$ cat src/rtl/branch_hazard_ctrl.sv
// ID-stage branch controller for a 5-stage MIPS pipeline: it selects the comparator
// forwarding paths, stalls on EX producers, resolves beq/bne and keeps branch statistics.
module branch_hazard_ctrl #(
  parameter int CNT_W     = 16,
  parameter int MAX_STALL = 4
) (
  input  logic             clk,
  input  logic             rst,
  input  logic             hold,
  input  logic             branch_id,
  input  logic             bne_id,
  input  logic [4:0]       rs_id,
  input  logic [4:0]       rt_id,
  input  logic             regwrite_ex,
  input  logic [4:0]       writereg_ex,
  input  logic             regwrite_mem,
  input  logic             memtoreg_mem,
  input  logic [4:0]       writereg_mem,
  input  logic             regwrite_wb,
  input  logic [4:0]       writereg_wb,
  input  logic             branchtaken,
  output logic [1:0]       forwardAD,
  output logic [1:0]       forwardBD,
  output logic             stall_ifid,
  output logic             bubble_idex,
  output logic             flush_ifid,
  output logic             pc_src,
  output logic             err_timeout,
  output logic [CNT_W-1:0] branch_cnt,
  output logic [CNT_W-1:0] taken_cnt,
  output logic [CNT_W-1:0] stall_cnt
);

  localparam int WAIT_W = (MAX_STALL < 1) ? 1 : $clog2(MAX_STALL + 1);
  localparam logic [WAIT_W-1:0] WAIT_MAX  = WAIT_W'(MAX_STALL);
  localparam logic [WAIT_W-1:0] WAIT_LAST = WAIT_W'(MAX_STALL - 1);

  typedef enum logic {
    IDLE    = 1'b0,
    WAIT_OP = 1'b1
  } state_t;

  state_t            r_state;
  state_t            w_state_next;
  logic [WAIT_W-1:0] r_wait;
  logic [WAIT_W-1:0] w_wait_next;
  logic              r_err;
  logic              w_err_next;

  logic              w_br;
  logic              w_hazard;
  logic              w_take;
  logic              w_stall;
  logic              w_resolve;

  logic [4:0]        w_src [2];
  logic [1:0]        w_fwd [2];
  logic [2:0]        w_cnt_inc;
  logic [CNT_W-1:0]  w_cnt [3];

  assign w_br     = branch_id | bne_id;
  assign w_take   = branchtaken ^ bne_id;
  assign w_hazard = w_br & regwrite_ex & (writereg_ex != 5'd0) &
                    ((writereg_ex == rs_id) | (writereg_ex == rt_id));

  assign w_src[0] = rs_id;
  assign w_src[1] = rt_id;

  // MEM result wins over WB; r0 is hardwired so it is never forwarded.
  generate
    for (genvar gi = 0; gi < 2; gi++) begin : g_fwd
      assign w_fwd[gi] = (w_src[gi] == 5'd0) ? 2'b00 :
                         (regwrite_mem && (writereg_mem == w_src[gi])) ?
                           (memtoreg_mem ? 2'b10 : 2'b01) :
                         (regwrite_wb && (writereg_wb == w_src[gi])) ? 2'b11 : 2'b00;
    end
  endgenerate

  always_comb begin
    w_state_next = r_state;
    w_wait_next  = r_wait;
    w_err_next   = r_err;
    w_stall      = 1'b0;
    w_resolve    = 1'b0;
    if (!hold) begin
      case (r_state)
        IDLE: begin
          if (w_hazard) begin
            w_stall      = 1'b1;
            w_state_next = WAIT_OP;
            w_wait_next  = '0;
          end else if (w_br) begin
            w_resolve = 1'b1;
          end
        end
        WAIT_OP: begin
          if (!w_br) begin
            w_state_next = IDLE;
            w_wait_next  = '0;
          end else if (w_hazard) begin
            w_stall = 1'b1;
            if (r_wait != WAIT_MAX) begin
              w_wait_next = r_wait + 1'b1;
            end
            if (r_wait >= WAIT_LAST) begin
              w_err_next = 1'b1;
            end
          end else begin
            w_resolve    = 1'b1;
            w_state_next = IDLE;
            w_wait_next  = '0;
          end
        end
        default: begin
          w_state_next = IDLE;
          w_wait_next  = '0;
        end
      endcase
    end
  end

  always_ff @(posedge clk) begin
    if (rst) begin
      r_state <= IDLE;
      r_wait  <= '0;
      r_err   <= 1'b0;
    end else begin
      r_state <= w_state_next;
      r_wait  <= w_wait_next;
      r_err   <= w_err_next;
    end
  end

  // Index 0: resolved branches, 1: taken branches, 2: stall cycles.
  assign w_cnt_inc = {w_stall, w_resolve & w_take, w_resolve};

  generate
    for (genvar gi = 0; gi < 3; gi++) begin : g_cnt
      logic [CNT_W-1:0] r_cnt;
      always_ff @(posedge clk) begin
        if (rst) begin
          r_cnt <= '0;
        end else if (w_cnt_inc[gi] && (r_cnt != {CNT_W{1'b1}})) begin
          r_cnt <= r_cnt + 1'b1;
        end
      end
      assign w_cnt[gi] = r_cnt;
    end
  endgenerate

  assign forwardAD   = rst ? 2'b00 : w_fwd[0];
  assign forwardBD   = rst ? 2'b00 : w_fwd[1];
  assign stall_ifid  = ~rst & w_stall;
  assign bubble_idex = ~rst & w_stall;
  assign flush_ifid  = ~rst & w_resolve & w_take;
  assign pc_src      = ~rst & w_resolve & w_take;
  assign err_timeout = r_err;
  assign branch_cnt  = w_cnt[0];
  assign taken_cnt   = w_cnt[1];
  assign stall_cnt   = w_cnt[2];

endmodule

$ cat config.mk
export PLATFORM = asap7
export DESIGN_NAME = branch_hazard_ctrl
export DESIGN_NICKNAME = d
export VERILOG_FILES = /design/src/rtl/branch_hazard_ctrl.sv
export SDC_FILE = /design/constraint.sdc
export NUM_CORES = 1
export LEC_CHECK = 0
export BUFFER_PORTS_ARGS = -buffer_cell BUFx3_ASAP7_75t_R
export CORE_AREA = 1 1 10.1 10.3
export CORNER = BC
export DETAILED_ROUTE_END_ITERATION = 12
export DIE_AREA = 0 0 11.1 11.3
export GPL_TIMING_DRIVEN = 0
export PLACE_DENSITY_LB_ADDON = 0.1
export SETUP_SLACK_MARGIN = 30.0
export SYNTH_ARGS = -nofsm -noshare
export SYNTH_HDL_FRONTEND = slang
export SYNTH_SLANG_ARGS = --single-unit
$ cat constraint.sdc
# times in ps, capacitances in fF
create_clock -name clk -period 415 [get_ports clk]
set_clock_uncertainty 5 [all_clocks]
set_input_delay 83 -clock clk [delete_from_list [all_inputs] [get_ports clk]]
set_output_delay 83 -clock clk [all_outputs]
set_load 2 [all_outputs]
$ cat asap7_excerpts/config.mk
# Excerpt of asap7/config.mk
# A value set with ?= is a default, which the design's own settings replace.
export DONT_USE_CELLS          = *x1p*_ASAP7* *xp*_ASAP7*
export DONT_USE_CELLS          += SDF* ICG*
export IO_PLACER_H             ?= M4
export IO_PLACER_V             ?= M5
export PLACE_DENSITY ?= 0.60
export MIN_ROUTING_LAYER       ?= M2
export MIN_CLK_ROUTING_LAYER   ?= M4
export MAX_ROUTING_LAYER       ?= M7
$ cat asap7_excerpts/tech.lef
# Excerpt of asap7/lef/asap7_tech_1x_201209.lef
LAYER M1
  TYPE ROUTING ;
  DIRECTION VERTICAL ;
  PITCH 0.036 ;
  WIDTH 0.018 ;
END M1
LAYER M2
  TYPE ROUTING ;
  DIRECTION HORIZONTAL ;
  WIDTH 0.018 ;
  PITCH 0.045 0.036 ;
END M2
LAYER M3
  TYPE ROUTING ;
  DIRECTION VERTICAL ;
  PITCH 0.036 ;
  WIDTH 0.018 ;
END M3
LAYER M4
  TYPE ROUTING ;
  DIRECTION HORIZONTAL ;
  PITCH 0.048 ;
  WIDTH 0.024 ;
END M4
LAYER M5
  TYPE ROUTING ;
  DIRECTION VERTICAL ;
  PITCH 0.048 ;
  WIDTH 0.024 ;
END M5
LAYER M6
  TYPE ROUTING ;
  DIRECTION HORIZONTAL ;
  PITCH 0.064 ;
  WIDTH 0.032 ;
END M6
LAYER M7
  TYPE ROUTING ;
  DIRECTION VERTICAL ;
  PITCH 0.064 ;
  WIDTH 0.032 ;
  TYPE ROUTING ;
  DIRECTION VERTICAL ;
END M7
# Excerpt of asap7/lef/asap7sc7p5t_28_R_1x_220121a.lef
SITE asap7sc7p5t
  CLASS CORE ;
  SIZE 0.054 BY 0.270 ;
END asap7sc7p5t
$ cat asap7_excerpts/setRC.tcl
# Excerpt of asap7/setRC.tcl
# kohm/um and fF/um, for estimates until the routed wires are extracted.
set_layer_rc -layer M2 -resistance 4.62311E-02 -capacitance 1.84542E-01
set_layer_rc -layer M3 -resistance 3.63251E-02 -capacitance 1.53955E-01
set_layer_rc -layer M4 -resistance 2.03083E-02 -capacitance 1.89434E-01
set_layer_rc -layer M5 -resistance 1.93005E-02 -capacitance 1.71593E-01
set_layer_rc -layer M6 -resistance 1.18619E-02 -capacitance 1.76146E-01
set_layer_rc -layer M7 -resistance 1.25311E-02 -capacitance 1.47030E-01
set_wire_rc -signal -resistance 3.23151E-02 -capacitance 1.73323E-01
set_wire_rc -clock -resistance 5.13971E-02 -capacitance 1.44549E-01
$ cat asap7_excerpts/cells.lib
/* An excerpt, not the whole library; the values are those that the flow read. It holds, for a
   selection of cell families, the type with the most instances after synthesis (run 1). It also
   covers part of the worst setup path after synthesis (run 1). Delay tables are given for some arcs
   of that path, cut to the rows and columns near its slews and loads. Where several tables fit an
   arc's edges, the slowest sets its delay; tables that set no delay on this path are left out. All
   files have the units and conditions of the first. Everything else is left out. */
/* asap7/lib/NLDM/asap7sc7p5t_INVBUF_RVT_FF_nldm_220122.lib.gz */
library (asap7sc7p5t_INVBUF_RVT_FF_nldm_211120) {
  delay_model : table_lookup;
  capacitive_load_unit (1,ff);
  leakage_power_unit : "1pW";
  time_unit : "1ps";
  voltage_unit : "1V";
  nom_temperature : 0;
  nom_voltage : 0.77;
  operating_conditions (PVT_0P77V_0C) {
    process : 1;
    temperature : 0;
    voltage : 0.77;
  }
  lu_table_template (delay_template_7x7_x1) {
    variable_1 : input_net_transition;
    variable_2 : total_output_net_capacitance;
  }
  cell (BUFx2_ASAP7_75t_R) {
    area : 0.0729;
    pin (Y) {
      direction : output;
      function : "A";
      timing () {
        related_pin : "A";
        timing_sense : positive_unate;
        timing_type : combinational;
        cell_rise (delay_template_7x7_x1) {
          index_1 ("5, 10, 20");
          index_2 ("1.44, 2.88, 5.76");
          values ( \
            "12.833, 15.1458, 19.2469", \
            "14.375, 16.6819, 20.7855", \
            "17.1077, 19.4002, 23.4934" \
          );
        }
      }
    }
    pin (A) {
      direction : input;
      capacitance : 0.577042;
    }
  }
  cell (BUFx3_ASAP7_75t_R) {
    area : 0.08748;
    pin (Y) {
      direction : output;
      function : "A";
      timing () {
        related_pin : "A";
        timing_sense : positive_unate;
        timing_type : combinational;
        cell_rise (delay_template_7x7_x1) {
          index_1 ("40, 80, 160");
          index_2 ("2.88, 5.76, 11.52");
          values ( \
            "21.1285, 24.0605, 29.4169", \
            "25.8579, 28.8689, 34.2457", \
            "31.8028, 35.0564, 40.4207" \
          );
        }
      }
    }
    pin (A) {
      direction : input;
      capacitance : 0.693513;
    }
  }
  cell (INVx1_ASAP7_75t_R) {
    area : 0.04374;
    leakage_power () {
      value : 32.6162;
    }
    pin (Y) {
      direction : output;
      function : "!A";
    }
    pin (A) {
      direction : input;
      capacitance : 0.683716;
    }
  }
}
/* asap7/lib/NLDM/asap7sc7p5t_OA_RVT_FF_nldm_211120.lib.gz */
library (asap7sc7p5t_OA_RVT_FF_nldm_211120) {
  lu_table_template (delay_template_7x7_x1) {
    variable_1 : input_net_transition;
    variable_2 : total_output_net_capacitance;
  }
  cell (OAI21x1_ASAP7_75t_R) {
    area : 0.11664;
    leakage_power () {
      value : 91.5746;
    }
    pin (Y) {
      direction : output;
      function : "(!A1 * !A2) + (!B)";
      timing () {
        related_pin : "A1";
        timing_sense : negative_unate;
        timing_type : combinational;
        cell_rise (delay_template_7x7_x1) {
          index_1 ("10, 20");
          index_2 ("2.88, 5.76, 11.52");
          values ( \
            "14.7337, 22.0504, 36.7651", \
            "17.9575, 25.3339, 39.8842" \
          );
        }
      }
    }
    pin (A1) {
      direction : input;
      capacitance : 1.23921;
    }
    pin (A2) {
      direction : input;
      capacitance : 1.07892;
    }
    pin (B) {
      direction : input;
      capacitance : 1.37889;
    }
  }
}
/* asap7/lib/NLDM/asap7sc7p5t_SIMPLE_RVT_FF_nldm_211120.lib.gz */
library (asap7sc7p5t_SIMPLE_RVT_FF_nldm_250407) {
  lu_table_template (delay_template_7x7) {
    variable_1 : input_net_transition;
    variable_2 : total_output_net_capacitance;
  }
  cell (AND3x1_ASAP7_75t_R) {
    area : 0.08748;
    pin (Y) {
      direction : output;
      function : "(A * B * C)";
      timing () {
        related_pin : "B";
        timing_sense : positive_unate;
        timing_type : combinational;
        cell_rise (delay_template_7x7) {
          index_1 ("10, 20");
          index_2 ("0.72, 1.44, 2.88");
          values ( \
            "17.7186, 20.3156, 24.7689", \
            "19.5793, 22.1907, 26.653" \
          );
        }
      }
    }
    pin (A) {
      direction : input;
      capacitance : 0.653322;
    }
    pin (B) {
      direction : input;
      capacitance : 0.612447;
    }
    pin (C) {
      direction : input;
      capacitance : 0.645417;
    }
  }
  cell (AND5x1_ASAP7_75t_R) {
    area : 0.11664;
    pin (Y) {
      direction : output;
      function : "(A * B * C * D * E)";
      timing () {
        related_pin : "E";
        timing_sense : positive_unate;
        timing_type : combinational;
        cell_fall (delay_template_7x7) {
          index_1 ("5, 10");
          index_2 ("5.76, 11.52, 23.04");
          values ( \
            "28.9746, 42.4572, 69.1685", \
            "30.6769, 44.174, 70.8789" \
          );
        }
      }
    }
    pin (A) {
      direction : input;
      capacitance : 0.565781;
    }
    pin (B) {
      direction : input;
      capacitance : 0.521039;
    }
    pin (C) {
      direction : input;
      capacitance : 0.519626;
    }
    pin (D) {
      direction : input;
      capacitance : 0.519304;
    }
    pin (E) {
      direction : input;
      capacitance : 0.560405;
    }
  }
  cell (XNOR2x2_ASAP7_75t_R) {
    area : 0.16038;
    cell_leakage_power : 154.365;
    leakage_power () {
      value : 154.365;
    }
    pin (Y) {
      direction : output;
      function : "(A * B) + (!A * !B)";
      timing () {
        related_pin : "B";
        timing_sense : negative_unate;
        timing_type : combinational;
        when : "!A";
        cell_fall (delay_template_7x7) {
          index_1 ("5, 10");
          index_2 ("1.44, 2.88");
          values ( \
            "24.56, 27.1547", \
            "25.7601, 28.3497" \
          );
        }
      }
    }
    pin (A) {
      direction : input;
      capacitance : 1.08224;
    }
    pin (B) {
      direction : input;
      capacitance : 1.01434;
    }
  }
}
/* asap7/lib/NLDM/asap7sc7p5t_SEQ_RVT_FF_nldm_220123.lib */
library (asap7sc7p5t_SEQ_RVT_FF_nldm_220123) {
  cell (DFFHQNx1_ASAP7_75t_R) {
    area : 0.2916;
    leakage_power () {
      value : 150.698;
    }
    pin (QN) {
      direction : output;
      function : "IQN";
    }
    pin (CLK) {
      direction : input;
      capacitance : 0.52201;
    }
    pin (D) {
      direction : input;
      capacitance : 0.62135;
    }
    ff (IQN,IQNN) {
      clocked_on : "CLK";
      next_state : "!D";
    }
  }
}
Use of the excerpt's cells after synthesis (run 1)
Instances and area: INVx1 (number 64, area 2.799 um^2); DFFHQNx1 (number 53, area 15.455 um^2); XNOR2x2 (number 31, area 4.972 um^2); OAI21x1 (number 25, area 2.916 um^2); AND3x1 (number 21, area 1.837 um^2); BUFx2 (number 11, area 0.802 um^2); BUFx3 (number 4, area 0.350 um^2); AND5x1 (number 3, area 0.350 um^2); types not in the excerpt (27) (number 165, area 17.569 um^2); total (number 377, area 47.050 um^2).

Slew, load and delay along the worst setup path after synthesis (run 1)
No wires, ideal clock.

Path type: input-to-output. Input arrival: 83.0 ps.

Arcs: XNOR2x2 (arc B -> Y, edge in and out rise -> fall, input slew 0.0 ps, load 0.55 fF, cell delay 21.7 ps, arrival at the output 104.7 ps); AND5x1 (arc E -> Y, edge in and out fall -> fall, input slew 6.4 ps, load 2.38 fF, cell delay 21.5 ps, arrival at the output 126.3 ps); OAI21x1 (arc A1 -> Y, edge in and out fall -> rise, input slew 14.9 ps, load 7.57 fF, cell delay 28.3 ps, arrival at the output 154.6 ps); BUFx3 (arc A -> Y, edge in and out rise -> rise, input slew 49.2 ps, load 6.91 fF, cell delay 26.2 ps, arrival at the output 180.8 ps); AND3x1 (arc B -> Y, edge in and out rise -> rise, input slew 17.8 ps, load 2.58 fF, cell delay 25.3 ps, arrival at the output 206.1 ps); BUFx2 (arc A -> Y, edge in and out rise -> rise, input slew 19.8 ps, load 2.00 fF, cell delay 18.0 ps, arrival at the output 224.1 ps).

Arrival time: 224.1 ps. Data required time: 327.0 ps. Slack: 102.9 ps.

==> qor.json, run 1 <==
{
  "result_of_the_run": {"value": "finished clean"},
  "ys.flop_type": {"value": "DFFHQNx1_ASAP7_75t_R"},
  "floorplan.initialDensity": {"value": 56.5, "unit": "%"},
  "clkTransAtPathRegs": {"value": 40, "unit": "ps"},
  "route.antenna.remaining_nets": {"value": 0},
  "hp-class": {"value": "register to register"},
  "cp_max_fo": {"value": 10},
  "netSwitchingFraction": {"value": 28.1, "unit": "%"},
  "grt_start_max_net_pins": {"value": 18},
  "worst_setup_path_start_kind": {"value": "input port"},
  "synthesis.area": {"value": 47.1, "unit": "um2"},
  "synth-seq-area-share": {"value": 32.8, "unit": "%"},
  "grt_pass1_vias": {"value": 3592},
  "cts.root.buffer_cell": {"value": "BUFx2_ASAP7_75t_R"},
  "hold_start": {"value": "err_timeout"},
  "sequential_group_share_of_total_power": {"value": 56.0, "unit": "%"},
  "setup.worst_path.end_class": {"value": "primary output"},
  "drt_pre_antenna_iters": {"value": 4},
  "netSwitchingPower": {"value": 0.0000976, "unit": "W"},
  "core_area": {"value": 83.3, "unit": "um2"},
  "timing.setup.tns": {"value": 0, "unit": "ps"},
  "grt_util_all_layers": {"value": 9.25, "unit": "%"},
  "holdPathStages": {"value": 1},
  "combinational_family_with_the_most_area_after_synthesis": {"value": "simple AND/OR/NAND/NOR gates"},
  "post_route_clock_period_utilization": {"value": 83.8, "unit": "%"},
  "areaGrowthSynthToFinish": {"value": 22.1, "unit": "%"},
  "yosys.area_share.simple": {"value": 26.7, "unit": "%"},
  "layout-drive-gt1-share": {"value": 44.9, "unit": "%"},
  "cts.htree.levels": {"value": 2},
  "hold_buffers": {"value": 0},
  "setup_viol": {"value": 0},
  "async_flop_share": {"value": 0, "unit": "%"},
  "power_frac_clock": {"value": 26.0, "unit": "%"},
  "power-per-cell-area": {"value": 6050, "unit": "mW/mm2"},
  "post_synth_fa_ha_maj_area_fraction": {"value": 0, "unit": "%"},
  "routed_wl": {"value": 933, "unit": "um"},
  "drt_drc_violations_left": {"value": 0},
  "required": {"value": 327, "unit": "ps"},
  "worst_ep_arrival_time": {"value": 260, "unit": "ps"},
  "r2r_slack": {"value": 161, "unit": "ps"},
  "max_cap_viol_count": {"value": 0},
  "crit_type": {"value": "input port to primary output"},
  "rsz0062_at_grt": {"value": "no"},
  "routabilityCongestion": {"value": 0.544},
  "regToRegStartpoint": {"value": "taken_cnt[1]"},
  "synth.lib_cells_used.distinct": {"value": 35},
  "leakagePower": {"value": 39.7, "unit": "nW"},
  "port-buffer-count": {"value": 89},
  "place_hpwl": {"value": 757, "unit": "um"},
  "max_freq": {"value": 2.88, "unit": "GHz"},
  "die-area": {"value": 125, "unit": "um2"},
  "dp_worst_setup_slack": {"value": 67.7, "unit": "ps"},
  "synth-xor-area-share": {"value": 13.0, "unit": "%"},
  "max-slew-margin-rel": {"value": 79.1, "unit": "%"},
  "netlist.top_cell.by_area": {"value": "DFFHQNx1_ASAP7_75t_R"},
  "synth_commonest_cells": {"value": "INVx1_ASAP7_75t_R, DFFHQNx1_ASAP7_75t_R, XNOR2x2_ASAP7_75t_R, OAI21x1_ASAP7_75t_R"},
  "whs_endpoint": {"value": "err_timeout"},
  "clk-insertion-delay-late": {"value": 46, "unit": "ps"},
  "yosysTopAreaCellShare": {"value": 32.8, "unit": "%"},
  "cts.path.max_buffers": {"value": 2},
  "timing.final.hold_violations": {"value": 0},
  "routed_wire_per_std_cell": {"value": 1.72, "unit": "um"},
  "chipHeight": {"value": 11.3, "unit": "um"},
  "finish.instance_area": {"value": 57.4, "unit": "um2"},
  "worst_r2r_path_depth": {"value": 7},
  "grt_remaining_overflow": {"value": 0},
  "portion_of_total_power_attributed_to_combinational_logic": {"value": 17.9, "unit": "%"},
  "synthesis.area_per_instance": {"value": 0.125, "unit": "um2"},
  "fillers": {"value": 472},
  "synthesis.yosys.warnings": {"value": 1},
  "placement_rows": {"value": 34},
  "num-nets-final": {"value": 508},
  "report.final.slew_viol_count": {"value": 0},
  "tritoncts_clock_tree": {"value": "built"},
  "mapped_nets": {"value": 412},
  "vias_per_cell": {"value": 6.76},
  "critical_path.reg2reg.endpoint": {"value": "taken_cnt[10]"},
  "numClockSinks": {"value": 53},
  "synthTopCellsByArea": {"value": "DFFHQNx1_ASAP7_75t_R, XNOR2x2_ASAP7_75t_R, OAI21x1_ASAP7_75t_R"},
  "dr.first_iter.drc_count": {"value": 90},
  "die_w": {"value": 11.1, "unit": "um"},
  "timing_worst_slew_pin_value": {"value": 66.9, "unit": "ps"},
  "post_cts.repair.setup_buffers": {"value": 0},
  "cts_made_buffers": {"value": 5},
  "irDropWorstVdd": {"value": 2.28, "unit": "mV"},
  "synth-compound-area-share": {"value": 18.5, "unit": "%"},
  "synth_seq_cells": {"value": 53},
  "placement.cell_area": {"value": 56.8, "unit": "um2"},
  "grt_first_pass_wirelength": {"value": 1530, "unit": "um"},
  "cts.repair.resized": {"value": 0},
  "synth_most_common_cell": {"value": "INVx1_ASAP7_75t_R"},
  "intPower": {"value": 0.000250, "unit": "W"},
  "final_period_minus_worst_setup_slack": {"value": 348, "unit": "ps"},
  "power.total": {"value": 0.000348, "unit": "W"},
  "antenna_cells": {"value": 0},
  "synthesis.instances": {"value": 377},
  "design.portCount": {"value": 92},
  "fin_ws": {"value": 67.4, "unit": "ps"},
  "routed-via-count": {"value": 3664}
}
==> sequential cells by signal, indices dropped and copies added, names as in the netlist <==
register	cells
r_wait	3
stall_cnt	16
taken_cnt	16
branch_cnt	16
err_timeout	1
r_state	1
==> layout make-up <==
type	instances	area, um2	share of cell area, %
clock inverters	3	0.262	0.457
inverters	64	2.80	4.87
repair buffers	89	7.79	13.6
multi-input cells	244	27.4	47.7
plain buffers	16	1.41	2.46
flip-flops and latches	53	15.5	26.9
clock buffers	5	0.365	0.635
well taps	68	1.98	3.45
==> layout by cell type, fill, tap and decap left out <==
cell,instances
BUFx3_ASAP7_75t_R,93
INVx1_ASAP7_75t_R,64
DFFHQNx1_ASAP7_75t_R,53
XNOR2x2_ASAP7_75t_R,31
OAI21x1_ASAP7_75t_R,25
AND3x1_ASAP7_75t_R,21
OR3x1_ASAP7_75t_R,21
OR4x1_ASAP7_75t_R,20
OA211x2_ASAP7_75t_R,20
BUFx2_ASAP7_75t_R,16
AND2x2_ASAP7_75t_R,13
OR2x2_ASAP7_75t_R,12
NOR2x1_ASAP7_75t_R,11
OA21x2_ASAP7_75t_R,10
NAND2x1_ASAP7_75t_R,9
OR5x1_ASAP7_75t_R,9
AND4x1_ASAP7_75t_R,7
AOI21x1_ASAP7_75t_R,7
XOR2x2_ASAP7_75t_R,6
AO21x1_ASAP7_75t_R,6
AND5x1_ASAP7_75t_R,3
INVx3_ASAP7_75t_R,2
AO222x2_ASAP7_75t_R,1
OAI22x1_ASAP7_75t_R,1
AOI22x1_ASAP7_75t_R,1
AOI211x1_ASAP7_75t_R,1
OR4x2_ASAP7_75t_R,1
OR5x2_ASAP7_75t_R,1
OA31x2_ASAP7_75t_R,1
NAND2x2_ASAP7_75t_R,1
AO31x2_ASAP7_75t_R,1
BUFx12f_ASAP7_75t_R,1
AND3x2_ASAP7_75t_R,1
XNOR2x1_ASAP7_75t_R,1
AND2x4_ASAP7_75t_R,1
NOR3x1_ASAP7_75t_R,1
INVx6_ASAP7_75t_R,1
==> worst max path at each step <==
stage,from,slack [ps],end,depth (start not counted)
2_1_floorplan,writereg_ex[1],103,pc_src,6
3_3_place_gp,rs_id[1],69,pc_src,8
3_5_place_dp,rs_id[1],68,pc_src,8
4_1_cts,rs_id[1],68,pc_src,8
5_1_grt,rs_id[0],62,pc_src,8
6_report,rs_id[1],67,pc_src,8
==> worst max-delay path: stages <==
cell and delay [ps]:
BUFx3_ASAP7_75t_R 13, XNOR2x2_ASAP7_75t_R 25, AND5x1_ASAP7_75t_R 22, OAI21x1_ASAP7_75t_R 34
BUFx3_ASAP7_75t_R 29, AND3x1_ASAP7_75t_R 23, BUFx2_ASAP7_75t_R 14, BUFx3_ASAP7_75t_R 13
==> per-stage QoR <==
step / hold WS [ps] / instances / util (%)
finish: 34.0 / 542 / 69.0
floorplan: 30.3 / 377 / -
global placement: 31.3 / 534 / 68.2
detailed placement: 31.7 / 534 / 68.2
CTS: 34.3 / 542 / 69.0
global route: 35.8 / 542 / 69.0
==> layer usage <==
layer  global-route usage, %  wire length [um]  up-vias
M7                         0                 0        -
M6                         0                 0        0
M5                      2.53                41        0
M4                      3.26                87       59
M3                      19.5               452      238
M2                      19.6               351     1886
M1                         -                 -     1481
==> power groups by stage <==
stage	registers, W	clock network, W	logic [W]
6_report	0.000195	0.0000905	0.0000623
5_1_grt	0.000195	0.0000942	0.0000648
4_1_cts	0.000195	0.0000901	0.0000625
3_5_place_dp	0.000202	0	0.0000624
3_3_place_gp	0.000202	0	0.0000620
2_1_floorplan	0.000202	0	0.0000419
==> cell families (layout without fill, tap and decap cells) <==
family | after synthesis | count (layout)
AO/OA/AOI/OAI | 74 | 74
AND/OR/NAND/NOR | 132 | 132
buffers and inverters | 80 | 177
XOR/XNOR | 38 | 38
flip-flops | 53 | 53
Power figures use the tool's default switching activity.
==> run 2, diff against run 1 <==
Settings changed: CORE_AREA 1 1 10.1 10.3 to 1 1 10.9 11.1, DIE_AREA 0 0 11.1 11.3 to 0 0 11.9 12.1.
Clock period 415 ps to 300 ps, I/O delays scaled along.
==> run 2 against run 1 <==
Effect of this change: setup slack lost 36 ps; final area grew 2.3%; power grew 39%; clock power grew 38%; global-route usage shrank 1.1 points; clock-buffer cell count is the same; combinational power grew 45%.
==> qor.json, run 2 (synthesized netlist as in run 1, its figures left out) <==
{
  "result_of_the_run": {"value": "finished clean"},
  "clkTransAtPathRegs": {"value": 38, "unit": "ps"},
  "drt_drc_violations_left": {"value": 0},
  "number_of_buffers_and_inverters_on_the_critical_path": {"value": 4},
  "placement.cell_area": {"value": 57.0, "unit": "um2"},
  "layout.cells.non_filler": {"value": 553},
  "die_w": {"value": 11.9, "unit": "um"},
  "max-slew-margin-rel": {"value": 87.4, "unit": "%"},
  "critical_path.cell_chain": {"value": "BUFx4f -> XNOR2x2 -> AND5x2 -> OAI21x1 -> BUFx6f -> AND3x4 -> BUFx2 -> BUFx3"},
  "vias_per_cell": {"value": 6.59},
  "critical-path-top-delay-family": {"value": "buffers and inverters"},
  "finish.instance_area": {"value": 58.8, "unit": "um2"},
  "areaGrowthSynthToFinish": {"value": 24.9, "unit": "%"},
  "timing.final.hold_violations": {"value": 0},
  "numClockSinks": {"value": 53},
  "grt_first_pass_wirelength": {"value": 1550, "unit": "um"},
  "required": {"value": 235, "unit": "ps"},
  "rsz0062_at_grt": {"value": "no"},
  "worst_setup_path_start_kind": {"value": "input port"},
  "timing_worst_slew_pin_value": {"value": 40.2, "unit": "ps"},
  "irDropWorstVdd": {"value": 2.72, "unit": "mV"},
  "floorplan.initialDensity": {"value": 47.9, "unit": "%"},
  "hp-class": {"value": "input port to register"},
  "num-nets-final": {"value": 513},
  "post_route_clock_period_utilization": {"value": 89.4, "unit": "%"},
  "setup.worst_path.end_class": {"value": "primary output"},
  "grt_remaining_overflow": {"value": 0},
  "tritoncts_clock_tree": {"value": "built"},
  "chipHeight": {"value": 12.1, "unit": "um"},
  "placed_cells_incl_taps": {"value": 540},
  "layout.cells.most_common": {"value": "BUFx3_ASAP7_75t_R"},
  "worst_ep_arrival_time": {"value": 203, "unit": "ps"},
  "layout.cells.most_common_list": {"value": "BUFx3_ASAP7_75t_R, INVx1_ASAP7_75t_R, DFFHQNx1_ASAP7_75t_R"},
  "cts.path.max_buffers": {"value": 2},
  "grt_pass1_vias": {"value": 3472},
  "timing.setup.tns": {"value": 0, "unit": "ps"},
  "final_period_minus_worst_setup_slack": {"value": 268, "unit": "ps"},
  "max_freq": {"value": 3.73, "unit": "GHz"},
  "fillers": {"value": 541},
  "setup_viol": {"value": 0},
  "cp_max_fo": {"value": 5},
  "dp_worst_setup_slack": {"value": -6.72, "unit": "ps"},
  "crit_type": {"value": "input port to primary output"},
  "place_hpwl": {"value": 757, "unit": "um"},
  "die-area": {"value": 144, "unit": "um2"},
  "drt_pre_antenna_iters": {"value": 2},
  "clk-insertion-delay-late": {"value": 44, "unit": "ps"},
  "routabilityCongestion": {"value": 0.536},
  "max_cap_viol_count": {"value": 0},
  "power-per-cell-area": {"value": 8240, "unit": "mW/mm2"},
  "layout-drive-gt1-share": {"value": 46.1, "unit": "%"},
  "route.antenna.remaining_nets": {"value": 0},
  "routed_wire_per_std_cell": {"value": 1.75, "unit": "um"},
  "hold_buffers": {"value": 0},
  "final_core_util": {"value": 59.9, "unit": "%"},
  "design.portCount": {"value": 92},
  "cts.htree.levels": {"value": 2},
  "antenna_cells": {"value": 0},
  "leakagePower": {"value": 41.0, "unit": "nW"},
  "routed_wl": {"value": 966, "unit": "um"},
  "cts_made_buffers": {"value": 5},
  "critPathMaxStageDelay": {"value": 31, "unit": "ps"},
  "slowest_stage": {"value": "AND5x2_ASAP7_75t_R"},
  "placement_rows": {"value": 37},
  "port-buffer-count": {"value": 89},
  "fin_ws": {"value": 31.8, "unit": "ps"},
  "dr.first_iter.drc_count": {"value": 62},
  "grt_start_max_net_pins": {"value": 18},
  "cts.root.buffer_cell": {"value": "BUFx2_ASAP7_75t_R"},
  "report.final.slew_viol_count": {"value": 0},
  "routed-via-count": {"value": 3645},
  "grt_util_all_layers": {"value": 8.19, "unit": "%"},
  "core_area": {"value": 98.2, "unit": "um2"}
}
## run 2: cell types whose count changed in the layout (fill, tap and decap cells not counted), sizes merged
| cell | change |
|---|---|
| BUF | +5 |
## run 2: what timing repair did
action / 4_1_cts / 5_1_grt
setup buffers: 3 / 2
gates resized for setup: 7 / 5
pin swaps: 2 / 8
endpoints found under the setup margin: 3 / 5
gates cloned: 0 / 0
## run 2: power breakdown
group	internal (W)	switching (W)	leakage, nW
Sequential	0.000267	0.00000191	8.74
Clock	0.0000308	0.0000938	0.413
Combinational	0.0000498	0.0000404	31.8
Total	0.000348	0.000136	41.0
## run 2: area by class of cell
class | count | area, um2 | area share [%]
tap | 74 | 2.16 | 3.67
clock buffer | 5 | 0.365 | 0.620
sequential | 53 | 15.5 | 26.3
timing repair buffer | 94 | 8.37 | 14.2
buffer | 16 | 1.52 | 2.58
clock inverter | 3 | 0.262 | 0.447
inverter | 64 | 2.80 | 4.76
multi-input combinational | 244 | 27.8 | 47.4
## run 2: routing by layer
layer / wire (um) / global-route usage [%] / vias up
M7: 0 / 0 / -
M6: 0 / 0 / 0
M5: 34 / 2.50 / 0
M4: 98 / 4.01 / 47
M3: 470 / 16.2 / 177
M2: 362 / 17.4 / 1930
M1: - / - / 1491
## run 2: path summary, 6_finish.rpt
path                              startpoint            end  slack (ps)  depth (start not counted)
worst max-delay path                rt_id[1]         pc_src          32                          8
worst min-delay path                     rst      r_wait[0]          23                          2
worst min register to register   err_timeout    err_timeout          36                          1
worst max register to register  taken_cnt[1]  taken_cnt[10]          51                          7
## run 2: stage by stage
step | power, W | hold slack, ps
after floorplan | 0.000337 | 30.3
after global placement | 0.000366 | 33.3
after detailed placement | 0.000366 | 33.4
after CTS | 0.000487 | 21.8
after global routing | 0.000498 | 19.2
final | 0.000484 | 22.9
## run 2: worst register-to-register path, delay by kind of cell (launching register included)
kind | cells | stage delay, ps
AND/OR/NAND/NOR | 5 | 141
flip-flops | 1 | 53
AO/OA/AOI/OAI | 1 | 25
buffers and inverters | 1 | 18
